--- src/rtl/instr_seq_pkg.sv ---
// -----------------------------------------------------------------------------
// instr_seq_pkg
//   Shared encodings for the instruction sequencer:
//     - state_e   : sequencer FSM states
//     - pc_sel_e  : PC source select codes driven to the PC address mux
//     - mem_sel_e : memory address source select codes
// -----------------------------------------------------------------------------
package instr_seq_pkg;

  typedef enum logic [2:0] {
    ST_FETCH = 3'd0,
    ST_EXEC  = 3'd1,
    ST_DMEM  = 3'd2,
    ST_HALT  = 3'd3,
    ST_FAULT = 3'd4
  } state_e;

  typedef enum logic [1:0] {
    PC_ALU = 2'd0,  // branch/jump target from the ALU
    PC_P4  = 2'd1,  // PC + 4, advance past the fetched instruction
    PC_M4  = 2'd2,  // PC - 4, step back to replay the current instruction
    PC_OLD = 2'd3   // hold
  } pc_sel_e;

  typedef enum logic {
    MEM_PC  = 1'b0,  // instruction fetch address
    MEM_ALU = 1'b1   // data access address
  } mem_sel_e;

endpackage

--- src/rtl/instr_seq.sv ---
// -----------------------------------------------------------------------------
// instr_seq
//   Multi-cycle instruction sequencer: fetch, one-cycle execute, optional data
//   memory access, halt and fault handling. Data-access errors replay the
//   instruction (PC stepped back by 4) up to MAX_RETRY times; any memory
//   request waiting TIMEOUT cycles without mem_ready faults.
//
// Ports
//   clk, rst                 clock, asynchronous active-high reset
//   mem_ready, mem_err       memory handshake (mem_err valid with mem_ready)
//   is_load .. is_halt       decoded class of the current instruction
//   resume                   leave HALT
//   pc_sel, ir_we, rd_we     Mealy control outputs (state + inputs)
//   mem_req, mem_sel, mem_we Moore memory controls
//   halted, fault            Moore status flags
// -----------------------------------------------------------------------------
module instr_seq
  import instr_seq_pkg::*;
#(
  parameter int TIMEOUT   = 16,
  parameter int MAX_RETRY = 3
) (
  input  logic       clk,
  input  logic       rst,
  input  logic       mem_ready,
  input  logic       mem_err,
  input  logic       is_load,
  input  logic       is_store,
  input  logic       is_jump,
  input  logic       branch_taken,
  input  logic       is_halt,
  input  logic       resume,
  output logic [1:0] pc_sel,
  output logic       mem_sel,
  output logic       mem_req,
  output logic       mem_we,
  output logic       ir_we,
  output logic       rd_we,
  output logic       halted,
  output logic       fault
);

  localparam int RETRY_W = (MAX_RETRY > 0) ? $clog2(MAX_RETRY + 1) : 1;
  localparam int WAIT_W  = (TIMEOUT > 1)   ? $clog2(TIMEOUT)       : 1;
  localparam logic [RETRY_W-1:0] RETRY_MAX = RETRY_W'(MAX_RETRY);
  localparam logic [WAIT_W-1:0]  WAIT_LAST = WAIT_W'(TIMEOUT - 1);

  state_e               state_q, state_d;
  logic [RETRY_W-1:0]   retry_q, retry_d;
  logic [WAIT_W-1:0]    wait_q,  wait_d;
  // Cleared by reset and set on the first clock after release, so the first
  // request appears one cycle after rst deasserts and reset drops mem_req
  // combinationally from a register rather than from the rst pin.
  logic                 run_q;

  logic                 waiting;
  logic                 timed_out;
  logic                 replay;

  // ---------------------------------------------------------------------------
  // Moore outputs
  // ---------------------------------------------------------------------------
  assign mem_req = run_q && ((state_q == ST_FETCH) || (state_q == ST_DMEM));
  assign mem_sel = (state_q == ST_DMEM) ? MEM_ALU : MEM_PC;
  assign mem_we  = mem_req && (state_q == ST_DMEM) && is_store;
  assign halted  = (state_q == ST_HALT);
  assign fault   = (state_q == ST_FAULT);

  assign waiting   = mem_req && !mem_ready;
  // mem_ready in the last counted cycle takes precedence over the timeout.
  assign timed_out = waiting && (wait_q == WAIT_LAST);

  // ---------------------------------------------------------------------------
  // Next state, counters and Mealy outputs
  // ---------------------------------------------------------------------------
  always_comb begin
    // NOTE: every signal written here gets a default first so no path can
    // leave it unassigned and infer a latch.
    state_d = state_q;
    retry_d = retry_q;
    replay  = 1'b0;
    pc_sel  = PC_OLD;
    ir_we   = 1'b0;
    rd_we   = 1'b0;

    unique case (state_q)
      ST_FETCH: begin
        if (mem_req && mem_ready) begin
          if (mem_err) begin
            state_d = ST_FAULT;
          end else begin
            ir_we   = 1'b1;
            pc_sel  = PC_P4;
            state_d = ST_EXEC;
          end
        end else if (timed_out) begin
          state_d = ST_FAULT;
        end
      end

      ST_EXEC: begin
        if (is_halt) begin
          state_d = ST_HALT;
        end else if (is_jump || branch_taken) begin
          pc_sel  = PC_ALU;
          rd_we   = is_jump;
          state_d = ST_FETCH;
        end else if (is_load || is_store) begin
          state_d = ST_DMEM;
        end else begin
          rd_we   = 1'b1;
          state_d = ST_FETCH;
        end
      end

      ST_DMEM: begin
        if (mem_req && mem_ready) begin
          if (!mem_err) begin
            rd_we   = is_load;
            state_d = ST_FETCH;
          end else if (retry_q < RETRY_MAX) begin
            // PC already points past this instruction; step back and refetch.
            pc_sel  = PC_M4;
            retry_d = retry_q + 1'b1;
            replay  = 1'b1;
            state_d = ST_FETCH;
          end else begin
            state_d = ST_FAULT;
          end
        end else if (timed_out) begin
          state_d = ST_FAULT;
        end
      end

      ST_HALT: begin
        if (resume) state_d = ST_FETCH;
      end

      ST_FAULT: begin
        state_d = ST_FAULT;
      end

      default: begin
        state_d = ST_FETCH;
      end
    endcase

    // Retry count survives only the replay path back into FETCH; the
    // FETCH->EXEC->DMEM walk of the replayed instruction keeps it.
    if ((state_d == ST_FETCH) && (state_q != ST_FETCH) && !replay) begin
      retry_d = '0;
    end

    // Wait counter restarts on any state change and saturates at WAIT_LAST.
    if (state_d != state_q) begin
      wait_d = '0;
    end else if (waiting && (wait_q != WAIT_LAST)) begin
      wait_d = wait_q + 1'b1;
    end else begin
      wait_d = wait_q;
    end
  end

  // ---------------------------------------------------------------------------
  // State registers
  // ---------------------------------------------------------------------------
  always_ff @(posedge clk or posedge rst) begin
    if (rst) begin
      state_q <= ST_FETCH;
      retry_q <= '0;
      wait_q  <= '0;
      run_q   <= 1'b0;
    end else begin
      // NOTE: non-blocking assignments so every register samples the values
      // from before this edge, independent of statement order.
      state_q <= state_d;
      retry_q <= retry_d;
      wait_q  <= wait_d;
      run_q   <= 1'b1;
    end
  end

endmodule

--- config.mk ---
export PLATFORM = asap7
export DESIGN_NAME = instr_seq
export DESIGN_NICKNAME = d
export VERILOG_FILES = /design/src/rtl/instr_seq_pkg.sv /design/src/rtl/instr_seq.sv
export SDC_FILE = /design/constraint.sdc
export NUM_CORES = 1
export LEC_CHECK = 0
export ABC_AREA = 1
export BUFFER_PORTS_ARGS = -buffer_cell BUFx4_ASAP7_75t_R
export CORE_UTILIZATION = 55
export CORNER = BC
export DETAILED_ROUTE_END_ITERATION = 7
export HOLD_SLACK_MARGIN = 5.0
export PLACE_DENSITY = 0.92
export RECOVER_POWER = 100
export SYNTH_ARGS = -nofsm -noshare
export SYNTH_HDL_FRONTEND = slang
export SYNTH_SLANG_ARGS = --single-unit
--- constraint.sdc ---
# times in ps, capacitances in fF
create_clock -name clk -period 430 [get_ports clk]
set_input_delay 86 -clock clk [delete_from_list [all_inputs] [get_ports clk]]
set_output_delay 86 -clock clk [all_outputs]
set_load 1 [all_outputs]
--- asap7_excerpts/config.mk ---
# Excerpt of asap7/config.mk
# The design's config.mk overrides what is set with ?=.
export DONT_USE_CELLS          = *x1p*_ASAP7* *xp*_ASAP7*
export DONT_USE_CELLS          += SDF* ICG*
export IO_PLACER_H             ?= M4
export IO_PLACER_V             ?= M5
export PLACE_DENSITY ?= 0.60
export MIN_ROUTING_LAYER       ?= M2
export MIN_CLK_ROUTING_LAYER   ?= M4
export MAX_ROUTING_LAYER       ?= M7
--- asap7_excerpts/tech.lef ---
# Excerpt of asap7/lef/asap7_tech_1x_201209.lef
LAYER M2
  TYPE ROUTING ;
  DIRECTION HORIZONTAL ;
  WIDTH 0.018 ;
  PITCH 0.045 0.036 ;
END M2
LAYER M3
  TYPE ROUTING ;
  DIRECTION VERTICAL ;
  PITCH 0.036 ;
  WIDTH 0.018 ;
END M3
LAYER M4
  TYPE ROUTING ;
  DIRECTION HORIZONTAL ;
  PITCH 0.048 ;
  WIDTH 0.024 ;
END M4
LAYER M5
  TYPE ROUTING ;
  DIRECTION VERTICAL ;
  PITCH 0.048 ;
  WIDTH 0.024 ;
END M5
LAYER M6
  TYPE ROUTING ;
  DIRECTION HORIZONTAL ;
  PITCH 0.064 ;
  WIDTH 0.032 ;
END M6
LAYER M7
  TYPE ROUTING ;
  DIRECTION VERTICAL ;
  PITCH 0.064 ;
  WIDTH 0.032 ;
  TYPE ROUTING ;
  DIRECTION VERTICAL ;
END M7
# Excerpt of asap7/lef/asap7sc7p5t_28_R_1x_220121a.lef
SITE asap7sc7p5t
  CLASS CORE ;
  SIZE 0.054 BY 0.270 ;
END asap7sc7p5t
--- asap7_excerpts/setRC.tcl ---
# Excerpt of asap7/setRC.tcl
# kohm/um and fF/um, for estimates until the routed wires are extracted.
set_layer_rc -layer M2 -resistance 4.62311E-02 -capacitance 1.84542E-01
set_layer_rc -layer M3 -resistance 3.63251E-02 -capacitance 1.53955E-01
set_layer_rc -layer M4 -resistance 2.03083E-02 -capacitance 1.89434E-01
set_layer_rc -layer M5 -resistance 1.93005E-02 -capacitance 1.71593E-01
set_layer_rc -layer M6 -resistance 1.18619E-02 -capacitance 1.76146E-01
set_layer_rc -layer M7 -resistance 1.25311E-02 -capacitance 1.47030E-01
set_wire_rc -signal -resistance 3.23151E-02 -capacitance 1.73323E-01
set_wire_rc -clock -resistance 5.13971E-02 -capacitance 1.44549E-01
--- asap7_excerpts/cells.lib ---
/* An excerpt, not the whole library; the values are those that the flow read. Cells: for some kinds
   of gate, the type with the most instances after synthesis of run 1. Some cells of the worst setup
   path after layout of run 1 are included. Some of that path's arcs have their delay table, in
   full. The other tables are samples, cut to their first index points. Units and nominal
   conditions, the same in each file, are given once. Other cells, attributes and tables are
   omitted. */
/* asap7/lib/NLDM/asap7sc7p5t_INVBUF_RVT_FF_nldm_220122.lib.gz */
library (asap7sc7p5t_INVBUF_RVT_FF_nldm_211120) {
  delay_model : table_lookup;
  capacitive_load_unit (1,ff);
  leakage_power_unit : "1pW";
  time_unit : "1ps";
  voltage_unit : "1V";
  input_threshold_pct_fall : 50;
  input_threshold_pct_rise : 50;
  nom_temperature : 0;
  nom_voltage : 0.77;
  output_threshold_pct_fall : 50;
  output_threshold_pct_rise : 50;
  slew_lower_threshold_pct_fall : 10;
  slew_lower_threshold_pct_rise : 10;
  slew_upper_threshold_pct_fall : 90;
  slew_upper_threshold_pct_rise : 90;
  operating_conditions (PVT_0P77V_0C) {
    process : 1;
    temperature : 0;
    voltage : 0.77;
  }
  cell (INVx1_ASAP7_75t_R) {
    area : 0.04374;
    leakage_power () {
      value : 32.6162;
    }
    pin (Y) {
      direction : output;
      function : "!A";
    }
    pin (A) {
      direction : input;
      capacitance : 0.683716;
      rise_capacitance : 0.683678;
      fall_capacitance : 0.683716;
    }
  }
}
/* asap7/lib/NLDM/asap7sc7p5t_OA_RVT_FF_nldm_211120.lib.gz */
library (asap7sc7p5t_OA_RVT_FF_nldm_211120) {
  cell (OAI21x1_ASAP7_75t_R) {
    area : 0.11664;
    leakage_power () {
      value : 91.5746;
    }
    pin (Y) {
      direction : output;
      function : "(!A1 * !A2) + (!B)";
    }
    pin (A1) {
      direction : input;
      capacitance : 1.23921;
      rise_capacitance : 1.23921;
      fall_capacitance : 1.22492;
    }
    pin (A2) {
      direction : input;
      capacitance : 1.07892;
      rise_capacitance : 1.07761;
      fall_capacitance : 1.07892;
    }
    pin (B) {
      direction : input;
      capacitance : 1.37889;
      rise_capacitance : 1.37827;
      fall_capacitance : 1.37889;
    }
  }
}
/* asap7/lib/NLDM/asap7sc7p5t_SIMPLE_RVT_FF_nldm_211120.lib.gz */
library (asap7sc7p5t_SIMPLE_RVT_FF_nldm_250407) {
  lu_table_template (delay_template_7x7) {
    variable_1 : input_net_transition;
    variable_2 : total_output_net_capacitance;
  }
  cell (AND3x1_ASAP7_75t_R) {
    area : 0.08748;
    pin (Y) {
      direction : output;
      function : "(A * B * C)";
      timing () {
        related_pin : "B";
        timing_sense : positive_unate;
        timing_type : combinational;
        cell_fall (delay_template_7x7) {
          index_1 ("5, 10, 20, 40, 80, 160, 320");
          index_2 ("0.72, 1.44, 2.88, 5.76, 11.52, 23.04, 46.08");
          values ( \
            "10.8454, 12.7687, 16.2732, 23.0114, 36.3537, 62.9726, 116.187", \
            "12.4947, 14.4225, 17.9346, 24.6822, 38.0235, 64.6579, 117.846", \
            "15.1641, 17.1399, 20.6945, 27.4595, 40.8074, 67.4398, 120.656", \
            "18.8253, 20.8739, 24.4796, 31.3095, 44.6898, 71.3303, 124.556", \
            "23.7961, 25.9827, 29.6995, 36.5348, 49.9516, 76.6441, 129.84", \
            "30.5051, 32.9509, 36.8865, 43.797, 57.201, 83.882, 137.18", \
            "39.6131, 42.4419, 46.8065, 54.0405, 67.4472, 94.164, 147.423" \
          );
        }
      }
    }
    pin (A) {
      direction : input;
      capacitance : 0.653322;
      rise_capacitance : 0.652422;
      fall_capacitance : 0.653322;
    }
    pin (B) {
      direction : input;
      capacitance : 0.612447;
      rise_capacitance : 0.612447;
      fall_capacitance : 0.601276;
    }
    pin (C) {
      direction : input;
      capacitance : 0.645417;
      rise_capacitance : 0.645417;
      fall_capacitance : 0.633478;
    }
  }
  cell (NAND2x1_ASAP7_75t_R) {
    area : 0.08748;
    cell_leakage_power : 73.0228;
    leakage_power () {
      value : 73.0228;
    }
    pin (Y) {
      direction : output;
      function : "(!A) + (!B)";
      timing () {
        related_pin : "B";
        timing_sense : negative_unate;
        timing_type : combinational;
        cell_rise (delay_template_7x7) {
          index_1 ("5, 10, 20, 40, 80, 160, 320");
          index_2 ("0.72, 1.44, 2.88, 5.76, 11.52, 23.04, 46.08");
          values ( \
            "6.22961, 8.31209, 12.2772, 19.9626, 35.14, 65.3641, 125.764", \
            "7.80387, 9.91639, 13.8902, 21.6295, 36.8554, 67.1283, 127.512", \
            "10.0462, 12.84, 17.2648, 25.0184, 40.2995, 70.6058, 131.058", \
            "13.3297, 16.99, 22.7989, 31.8865, 47.2529, 77.6117, 138.115", \
            "18.2496, 23.0692, 30.6842, 42.7136, 61.0688, 91.7357, 152.261", \
            "25.8527, 32.0535, 42.1948, 58.0262, 82.2779, 119.461, 180.477", \
            "38.1517, 46.3585, 59.5284, 80.5217, 112.785, 161.697, 236.168" \
          );
        }
      }
    }
    pin (A) {
      direction : input;
      capacitance : 1.07898;
      rise_capacitance : 1.07898;
      fall_capacitance : 1.04531;
    }
    pin (B) {
      direction : input;
      capacitance : 1.08055;
      rise_capacitance : 1.07894;
      fall_capacitance : 1.08055;
    }
  }
  cell (NOR2x1_ASAP7_75t_R) {
    area : 0.08748;
    cell_leakage_power : 45.8729;
    leakage_power () {
      value : 45.8729;
    }
    pin (Y) {
      direction : output;
      function : "(!A * !B)";
    }
    pin (A) {
      direction : input;
      capacitance : 1.08944;
      rise_capacitance : 1.05275;
      fall_capacitance : 1.08944;
    }
    pin (B) {
      direction : input;
      capacitance : 1.10419;
      rise_capacitance : 1.10419;
      fall_capacitance : 1.10223;
    }
  }
}
/* asap7/lib/NLDM/asap7sc7p5t_SEQ_RVT_FF_nldm_220123.lib */
library (asap7sc7p5t_SEQ_RVT_FF_nldm_220123) {
  lu_table_template (delay_template_7x7) {
    variable_1 : input_net_transition;
    variable_2 : total_output_net_capacitance;
  }
  power_lut_template (passive_power_template_7x1) {
    variable_1 : input_transition_time;
  }
  cell (DFFASRHQNx1_ASAP7_75t_R) {
    area : 0.37908;
    leakage_power () {
      value : 190.671;
    }
    pin (QN) {
      direction : output;
      function : "IQN";
      timing () {
        related_pin : "CLK";
        timing_sense : non_unate;
        timing_type : rising_edge;
        cell_fall (delay_template_7x7) {
          index_1 ("5, 10, 20, 40, 80, 160, 320");
          index_2 ("0.72, 1.44, 2.88, 5.76, 11.52, 23.04, 46.08");
          values ( \
            "36.5224, 40.4407, 46.7566, 56.3899, 71.9257, 99.6584, 153.253", \
            "38.0546, 41.9779, 48.2945, 57.9249, 73.4601, 101.169, 154.744", \
            "40.8568, 44.7739, 51.0991, 60.73, 76.2625, 103.966, 157.508", \
            "45.0069, 48.9207, 55.2367, 64.8754, 80.4174, 108.155, 161.747", \
            "50.5199, 54.4289, 60.7485, 70.3828, 85.9414, 113.695, 167.257", \
            "57.7569, 61.6462, 67.9493, 77.5765, 93.1119, 120.851, 174.49", \
            "66.8251, 70.6945, 76.9778, 86.5942, 102.135, 129.85, 183.41" \
          );
        }
      }
    }
    pin (CLK) {
      direction : input;
      capacitance : 0.503152;
      rise_capacitance : 0.503152;
      fall_capacitance : 0.502958;
      internal_power () {
        when : "(!D * !RESETN * !SETN * !QN)";
        rise_power (passive_power_template_7x1) {
          index_1 ("5, 10");
          values ( \
            "0.3345, 0.32966" \
          );
        }
      }
    }
    pin (D) {
      direction : input;
      capacitance : 0.623429;
      rise_capacitance : 0.623429;
      fall_capacitance : 0.620511;
    }
    pin (RESETN) {
      direction : input;
      capacitance : 0.802909;
      rise_capacitance : 0.802909;
      fall_capacitance : 0.800303;
    }
    pin (SETN) {
      direction : input;
      capacitance : 1.16446;
      rise_capacitance : 1.16211;
      fall_capacitance : 1.16446;
    }
    ff (IQN,IQNN) {
      clear : "!SETN";
      clocked_on : "CLK";
      next_state : "!D";
      preset : "!RESETN";
    }
  }
}
Cells and area after synthesis of run 1, for the excerpt's cell types --
Cells by type:
- INVx1 | count 17, total area 0.744 µm²
- NOR2x1 | count 13, total area 1.137 µm²
- OAI21x1 | count 11, total area 1.283 µm²
- NAND2x1 | count 11, total area 0.962 µm²
- DFFASRHQNx1 | count 10, total area 3.791 µm²
- AND3x1 | count 4, total area 0.350 µm²
- types not in the excerpt (19) | count 37, total area 5.045 µm²
- total | count 103, total area 13.312 µm²

Cell delays on the worst setup path of the routed design of run 1 --
Loads are pin plus wire capacitance. Wire resistance can move a delay away from a plain table lookup.
Start of the path: kind flip-flop to output port, clock arrival at the launching flip-flop 28.6 ps
Arc by arc:
- DFFASRHQNx1 | pins CLK to QN, edge in and out rise to fall, input wire delay 0.0 ps, input slew 13.9 ps, fanout 6, load capacitance 7.12 fF, cell delay 62.3 ps, output arrival 90.9 ps
- NAND2x1 | pins B to Y, edge in and out fall to rise, input wire delay 0.7 ps, input slew 49.1 ps, fanout 6, load capacitance 9.11 fF, cell delay 43.2 ps, output arrival 134.8 ps
- NOR2x1 | pins B to Y, edge in and out rise to fall, input wire delay 1.0 ps, input slew 64.9 ps, fanout 4, load capacitance 3.12 fF, cell delay 24.4 ps, output arrival 160.1 ps
- AND3x1 | pins B to Y, edge in and out fall to fall, input wire delay 0.4 ps, input slew 32.9 ps, fanout 3, load capacitance 3.45 fF, cell delay 24.4 ps, output arrival 184.9 ps
- OAI21x1 | pins A2 to Y, edge in and out fall to rise, input wire delay 0.2 ps, input slew 20.2 ps, fanout 1, load capacitance 0.67 fF, cell delay 10.5 ps, output arrival 195.6 ps
- BUFx4 | pins A to Y, edge in and out rise to rise, input wire delay 0.1 ps, input slew 16.0 ps, fanout 1, load capacitance 1.14 fF, cell delay 19.7 ps, output arrival 215.4 ps
At the end point: data arrival time 215.5 ps, data required time 344.0 ps, slack 128.5 ps

==> flow_metrics.tcl, run 1 <==
set metrics [dict create \
    drc_errors 0 \
    fillers 116 \
    postLayoutCellArea_um2 16.6 \
    clk_pin_slew_ps 14 \
    vias 950 \
    fmax_ghz 3.32 \
    dr_wl_m3_um 118 \
    cp_data_arrival_time_ps 215 \
    core_um2 22.3 \
    synthTopCellsByCount "17 x INVx1, 13 x NOR2x1, 11 x NAND2x1, 11 x OAI21x1, 10 x DFFASRHQNx1" \
    insertion_delay_ps 29 \
    place_area_um2 16.3 \
    tritoncts "built" \
    synth.most_common_cell "INVx1" \
    dr_wl_m4_um 14 \
    ys.flop_type "DFFASRHQNx1" \
    critPathCaptureType "output pin" \
    startpoint_type "flip-flop" \
    slew_headroom 0.777 \
    diodes 0 \
    crit_required_ps 344 \
    tns_ps 0 \
    tightestPinTransition_ps 71.4 \
    netSwitchingFraction 0.486 \
    ant_nets 0 \
    ys_ff_latch 10 \
    die_width_um 6.92 \
    wirelength_um 233 \
    nets 144 \
    r2r_slack_ps 206 \
    synthDistinctLibCells 25 \
    fin_skew_ps 2.12 \
    drv_cap 0 \
    netlist_area_um2 13.3 \
    peakVddDrop_v 0.00456 \
    cts_setup_buffers 0 \
    die-area_um2 47.9 \
    setup_violations 0 \
    power_density_nw_per_um2 11900 \
    rows 17 \
    hold_viol_final 0 \
    firstDrtPassIters 3 \
    final_layout_size_suffix_gt1_frac 0.226 \
    period_share 0.701 \
    grt_first_pass_wirelength_um 393 \
    status "complete, no violations" \
    worst-setup-path-type "reg -> out" \
    period_needed_ps 301 \
    avgRoutedWirePerCell_um 1.40 \
    leakagePower_uw 0.00872 \
    gp_congestion 0.513 \
    holdCritPathClass "reg -> reg" \
    syn_avg_cell_area_um2 0.129 \
    ios 19 \
    async_flop_share 1.00 \
    synth_top_area_frac 0.285 \
    viasPerCell 5.69 \
    ys_seq_area_frac 0.285 \
    crit_fanout 6 \
    clockRootBuffer "BUFx2" \
    synth_top_area_cell "DFFASRHQNx1" \
    initial_core_util 0.597 \
    grt_max_degree 11 \
    m2Wirelength_um 87 \
    seqPwrFrac 0.260 \
    rsz0062_at_grt "no" \
    grtUsageTotal 0.0624 \
    synth_area_leaders "DFFASRHQNx1 28%, NOR3x1 9.6%, OAI21x1 9.6%, NOR2x1 8.5%, NAND2x1 7.2%" \
    intPower_uw 102 \
    htreeDepth 1 \
    die_h_um 6.92 \
    dp_hpwl_um 198 \
    synth_warnings 1 \
    netSwitchingPower_uw 96.1 \
    clock_path_buffers 2 \
    drv_slew 0 \
    clock_sinks 10 \
    gr-total-overflow 0 \
    cts_resized 0 \
    clkPwrFrac 0.163 \
    syn_to_final_growth_pct 24.5 \
    hold_buffers 0 \
    drt_iter0_markers 1 \
    synth_cells 103 \
    grt_pass1_vias 937 \
    numCtsBuffers 3 \
    io_buffers 18 \
    combPwrFrac 0.578 \
]
==> path summary, 6_finish.rpt <==
kind | start | endpoint | cells past startpoint
min in group asynchronous | rst | wait_q[2]$_DFFE_PP0P_ | 2
max | state_q[2]$_DFF_PP0_ | pc_sel[0] | 5
max reg2reg | state_q[2]$_DFF_PP0_ | wait_q[2]$_DFFE_PP0P_ | 7
min | retry_q[1]$_DFFE_PP0P_ | retry_q[1]$_DFFE_PP0P_ | 3
min reg2reg | retry_q[1]$_DFFE_PP0P_ | retry_q[1]$_DFFE_PP0P_ | 3
max in group asynchronous | rst | retry_q[1]$_DFFE_PP0P_ | 2
==> layer usage <==
| layer | GRT usage | vias to the layer above | part of all wire |
|---|---|---|---|
| M2 | 0.132 | 512 | 0.37 |
| M6 | 0 | 0 | 0 |
| M1 | - | 380 | - |
| M5 | 0.0254 | 0 | 0.056 |
| M7 | 0 | - | 0 |
| M4 | 0.0214 | 14 | 0.060 |
| M3 | 0.125 | 44 | 0.51 |
==> power groups by stage <==
stage	Combinational (µW)	Sequential (µW)	Clock, µW
detailed placement	115	53.1	0
CTS	116	52.4	32.3
global route	119	52.0	33.4
global placement	113	52.6	0
floorplan	105	44.6	0
finish	114	51.3	32.2
==> cells by family after synthesis <==
kind of cell / Yosys count / share of synthesized area
simple gates: 48 / 0.421
xor+xnor: 2 / 0.0241
compound gates: 21 / 0.183
buf+inv: 21 / 0.0843
flops: 10 / 0.285
other cells: 1 / 0.00329
==> cells in the final DEF, fill, tap and decap left out, types with 3 or more instances in the layout <==
| master | netlist | routed |
|---|---|---|
| INVx1 | 17 | 18 |
| BUFx4 | 0 | 18 |
| NAND2x1 | 11 | 13 |
| NOR2x1 | 13 | 13 |
| OAI21x1 | 11 | 11 |
| TIEHIx1 | 1 | 11 |
| DFFASRHQNx1 | 10 | 10 |
| NOR3x1 | 8 | 8 |
| NAND3x1 | 5 | 5 |
| AND3x1 | 4 | 4 |
| AOI21x1 | 3 | 3 |
| AO21x1 | 3 | 3 |
| BUFx2 | 0 | 3 |
==> state kept, by name (all words and copies together) (netlist names) <==
register / cells
wait_q: 4
state_q: 3
retry_q: 2
run_q: 1
==> critical path, cell delays in order (launching register included) <==
cell and delay [ps]:
DFFASRHQNx1 62, NAND2x1 43, NOR2x1 24, AND3x1 24, OAI21x1 11, BUFx4 20
==> per-stage QoR <==
step | util | hold slack (ps) | setup WS [ps] | std cells | power, µW
after global placement | 0.731 | 51.6 | 145 | 163 | 165
after floorplan | - | 49.7 | 188 | 113 | 150
final | 0.743 | 54.5 | 129 | 167 | 198
after global routing | 0.743 | 56.4 | 124 | 167 | 204
after CTS | 0.749 | 55.0 | 137 | 167 | 200
after detailed placement | 0.731 | 53.3 | 143 | 163 | 168
==> cell type report <==
| class | count | area, µm² | area share |
|---|---|---|---|
| Multi-Input combinational cell | 71 | 8.24 | 0.497 |
| Sequential cell | 10 | 3.79 | 0.229 |
| Timing Repair Buffer | 18 | 1.84 | 0.111 |
| Tap cell | 34 | 0.991 | 0.0598 |
| Inverter | 19 | 0.846 | 0.0510 |
| Tie cell | 11 | 0.481 | 0.0290 |
| Clock buffer | 4 | 0.394 | 0.0237 |
No activity file was read; power rests on OpenSTA's default activity.
==> inputs of run 2 (changes only) <==
--- a/config.mk
+++ b/config.mk
@@ -7,11 +7,11 @@
 export LEC_CHECK = 0
 export ABC_AREA = 1
 export BUFFER_PORTS_ARGS = -buffer_cell BUFx4_ASAP7_75t_R
-export CORE_UTILIZATION = 55
+export CORE_UTILIZATION = 50
 export CORNER = BC
 export DETAILED_ROUTE_END_ITERATION = 7
 export HOLD_SLACK_MARGIN = 5.0
-export PLACE_DENSITY = 0.92
+export PLACE_DENSITY = 0.89
 export RECOVER_POWER = 100
 export SYNTH_ARGS = -nofsm -noshare
 export SYNTH_HDL_FRONTEND = slang
==> constraint.sdc (replaced) <==
# times in ps, capacitances in fF
create_clock -name clk -period 275 [get_ports clk]
set_input_delay 55 -clock clk [delete_from_list [all_inputs] [get_ports clk]]
set_output_delay 55 -clock clk [all_outputs]
set_load 1 [all_outputs]
==> flow_metrics.tcl, run 2 (synthesized netlist as in run 1, its figures left out) <==
set metrics [dict create \
    gr-total-overflow 0 \
    power_density_nw_per_um2 18600 \
    hold_viol_final 0 \
    largest_reg_flops 4 \
    syn_to_final_growth_pct 25.4 \
    tns_ps 0 \
    preCtsSetupSlack_ps 49.3 \
    die-area_um2 51.3 \
    layout_setup_ws_ps 14.9 \
    drv_slew 0 \
    cp_slowest_cell "DFFASRHQNx1" \
    crit_required_ps 220 \
    diodes 0 \
    insertion_delay_ps 29 \
    clock_sinks 10 \
    cts_resized 0 \
    core_um2 24.9 \
    clock_path_buffers 2 \
    peakVddDrop_v 0.00621 \
    place_area_um2 16.4 \
    critPathCaptureType "output pin" \
    crit_fanout 6 \
    grt_max_degree 11 \
    grtUsageTotal 0.0628 \
    avgRoutedWirePerCell_um 1.41 \
    firstDrtPassIters 2 \
    slew_headroom 0.778 \
    clockRootBuffer "BUFx2" \
    m2Wirelength_um 88 \
    tritoncts "built" \
    rsz0062_at_grt "no" \
    dr_wl_m4_um 25 \
    ant_nets 0 \
    period_share 0.946 \
    initial_core_util 0.534 \
    drt_iter0_markers 9 \
    ios 19 \
    startpoint_type "flip-flop" \
    drc_errors 0 \
    htreeDepth 1 \
    max_stage_delay_ps 65 \
    gp_congestion 0.479 \
    holdCritPathClass "in -> async" \
    cp_data_arrival_time_ps 205 \
    cts_setup_buffers 0 \
    postLayoutCellArea_um2 16.7 \
    wirelength_um 239 \
    path_cells "NAND3x1 > NOR3x1 > AND3x1 > OAI21x1 > BUFx4" \
    hold_buffers 0 \
    io_buffers 18 \
    nets 144 \
    cpLargestDelayFamily "simple AND/OR/NAND/NOR gates" \
    tightestPinTransition_ps 71.2 \
    worst-path-buf-inv 1 \
    grt_pass1_vias 944 \
    numCtsBuffers 3 \
    drv_cap 0 \
    viasPerCell 5.54 \
    setup_violations 0 \
    leakagePower_uw 0.00881 \
    final_cell_mix "18 x INVx1, 18 x BUFx4, 14 x NOR2x1" \
    fmax_ghz 3.85 \
    vias 937 \
    fin_skew_ps 1.71 \
    dr_wl_m3_um 122 \
    place_inst 165 \
    die_width_um 7.16 \
    largestRegisters "wait_q x4, state_q x3, retry_q x2" \
    top_register "wait_q" \
    worst-setup-path-type "reg -> out" \
    clk_pin_slew_ps 15 \
    period_needed_ps 260 \
    rows 18 \
    p_total_uw 311 \
    die_h_um 7.16 \
    final_layout_size_suffix_gt1_frac 0.233 \
    dp_hpwl_um 206 \
    grt_first_pass_wirelength_um 412 \
    final_cells 169 \
    status "complete, no violations" \
]
[run 2: cell types whose count changed in the layout (fill, tap and decap cells not counted)]
| cell | previous run | this run |
|---|---|---|
| NAND2x1 | 13 | 11 |
| NOR2x1 | 13 | 14 |
| NOR2x2 | 1 | 0 |
| NAND2x2 | 1 | 3 |
[run 2: metal layers]
layer | track usage | up-vias | part of all wire
M2 | 0.126 | 508 | 0.37
M6 | 0 | 0 | 0
M4 | 0.0289 | 6 | 0.10
M7 | 0 | - | 0
M3 | 0.137 | 44 | 0.51
M5 | 0.0118 | 0 | 0.013
M1 | - | 379 | -
[run 2: worst register-to-register path, stage delays in order (launching register included)]
cell	delay [ps]
DFFASRHQNx1	60
INVx1	24
NAND3x1	26
INVx1	25
NAND2x1	15
NOR2x1	10
NOR2x1	11
OAI21x1	20
NOR3x1	14
[run 2: final timing paths]
path | from | to | slack, ps | cells past startpoint
setup reg to reg | state_q[0]$_DFF_PP0_ | wait_q[3]$_DFFE_PP0P_ | 57 | 8
min in group clk | retry_q[1]$_DFFE_PP0P_ | retry_q[1]$_DFFE_PP0P_ | 53 | 3
hold reg to reg | retry_q[1]$_DFFE_PP0P_ | retry_q[1]$_DFFE_PP0P_ | 53 | 3
max in group asynchronous | rst | state_q[0]$_DFF_PP0_ | 219 | 2
setup / recovery | state_q[2]$_DFF_PP0_ | pc_sel[0] | 15 | 5
hold / removal | rst | retry_q[0]$_DFFE_PP0P_ | 44 | 2
[run 2: where the power goes]
part | internal [µW] | switching (µW) | leakage (µW)
sequential | 56.9 | 23.9 | 0.00105
clock | 30.9 | 19.9 | 0.000283
combinational | 71.6 | 108 | 0.00748
total | 159 | 152 | 0.00881
[run 2: final cells by class]
type / instances / area, µm²
flip-flops and latches: 10 / 3.79
clock buffers: 4 / 0.394
well taps: 36 / 1.05
multi-input cells: 71 / 8.30
repair buffers: 18 / 1.84
fillers: 149 / 8.24
tie cells: 11 / 0.481
inverters: 19 / 0.846
[run 2: stage by stage]
| stage | hold WS, ps | util |
|---|---|---|
| after floorplan | 49.7 | - |
| after global placement | 51.8 | 0.657 |
| after detailed placement | 52.6 | 0.657 |
| after CTS | 42.9 | 0.673 |
| after global routing | 42.7 | 0.670 |
| final | 43.7 | 0.670 |
==> inputs of run 3 (changes only) <==
==> constraint.sdc (replaced) <==
# times in ps, capacitances in fF
create_clock -name clk -period 275 [get_ports clk]
set_input_delay 13.75 -clock clk [delete_from_list [all_inputs] [get_ports clk]]
set_output_delay 13.75 -clock clk [all_outputs]
set_load 1 [all_outputs]
==> flow_metrics.tcl, run 3 (synthesized netlist as in run 1, its figures left out) <==
set metrics [dict create \
    clockRootBuffer "BUFx2" \
    startpoint_type "flip-flop" \
    drv_cap 0 \
    vias 956 \
    holdCritPathClass "in -> async" \
    peakVddDrop_v 0.00619 \
    rsz0062_at_grt "no" \
    hold_viol_final 0 \
    final_cell_mix "19 x INVx1, 18 x BUFx4, 13 x NAND2x1, 13 x NOR2x1" \
    cts_setup_buffers 0 \
    ant_nets 0 \
    gp_congestion 0.502 \
    crit_required_ps 261 \
    dr_wl_m4_um 25 \
    wirelength_um 249 \
    grtUsageTotal 0.0664 \
    grtUsagem4 0.0248 \
    die_width_um 7.16 \
    clock_sinks 10 \
    core_um2 24.9 \
    cts_resized 0 \
    avgRoutedWirePerCell_um 1.46 \
    drt_iter0_markers 8 \
    cp_data_arrival_time_ps 214 \
    die-area_um2 51.3 \
    numCtsBuffers 3 \
    fmax_ghz 4.40 \
    fillers 138 \
    diodes 0 \
    worst-r2r-cell-count 7 \
    tritoncts "built" \
    firstDrtPassIters 2 \
    rows 18 \
    period_needed_ps 227 \
    power_density_nw_per_um2 18600 \
    clk_pin_slew_ps 15 \
    slew_headroom 0.807 \
    layout_setup_ws_ps 47.5 \
    syn_to_final_growth_pct 26.1 \
    dr_wl_m3_um 125 \
    crit_fanout 6 \
    m2Wirelength_um 94 \
    preCtsSetupSlack_ps 68.9 \
    setup_violations 0 \
    nets 146 \
    gr-total-overflow 0 \
    drv_slew 0 \
    final_common_cell "INVx1" \
    tns_ps 0 \
    critPathCaptureType "output pin" \
    initial_core_util 0.534 \
    use_m3 0.141 \
    die_h_um 7.16 \
    use_m2 0.138 \
    fin_skew_ps 1.78 \
    leakagePower_uw 0.00886 \
    insertion_delay_ps 29 \
    period_share 0.827 \
    tightestPinTransition_ps 61.6 \
    busiest_layer "M3" \
    grt_pass1_vias 971 \
    dp_hpwl_um 225 \
    largestRegisters "wait_q x4, state_q x3, retry_q x2" \
    final_layout_size_suffix_gt1_frac 0.230 \
    worst-setup-path-type "reg -> out" \
    largest_reg_flops 4 \
    status "complete, no violations" \
    htreeDepth 1 \
    grt_first_pass_wirelength_um 422 \
    clock_path_buffers 2 \
    hold_buffers 1 \
    drc_errors 0 \
    grt_max_degree 11 \
    top_register "wait_q" \
    ios 19 \
    viasPerCell 5.59 \
    io_buffers 18 \
]
-- run 3: path summary, 6_finish.rpt --
check                                        from                     end  slack (ps)
max                          state_q[2]$_DFF_PP0_               pc_sel[0]          48
min                                           rst    state_q[0]$_DFF_PP0_          12
max reg2reg                  state_q[2]$_DFF_PP0_   wait_q[0]$_DFFE_PP0P_          59
min reg2reg                retry_q[1]$_DFFE_PP0P_  retry_q[1]$_DFFE_PP0P_          52
max in group asynchronous                     rst   wait_q[0]$_DFFE_PP0P_         251
min in group clk                          mem_err    state_q[2]$_DFF_PP0_          15
-- run 3: report_power, final --
group	internal, µW	switching, µW
Combinational	73.3	114
Sequential	56.9	17.7
Clock	30.8	19.1
Total	161	150
-- run 3: layout make-up --
class,count,area (µm²),area share
timing repair buffer,20,2.00,0.119
tap,36,1.05,0.0626
sequential,10,3.79,0.226
tie,11,0.481,0.0287
clock buffer,4,0.394,0.0235
inverter,19,0.831,0.0495
multi-input combinational,71,8.24,0.491
-- run 3: metal layers --
layer	part of all wire	vias up
M1	-	383
M2	0.38	510
M3	0.50	56
M4	0.10	7
M5	0.020	0
M6	0	0
M7	0	-
-- run 3: critical path, cell delays in order (launching register included) --
cell,delay [ps]
DFFASRHQNx1,62
NAND2x1,42
NOR2x1,22
AND3x1,25
OAI21x1,12
BUFx4,20
-- run 3: metrics by stage --
step	hold slack, ps	total power [µW]	util	instance area [µm²]	instances
6_report	11.8	311	0.673	16.8	171
5_1_grt	12.5	323	0.673	16.8	171
4_1_cts	12.2	317	0.679	16.9	171
3_5_place_dp	32.2	266	0.660	16.5	166
3_3_place_gp	31.7	262	0.660	16.5	166
2_1_floorplan	11.8	234	-	13.7	113
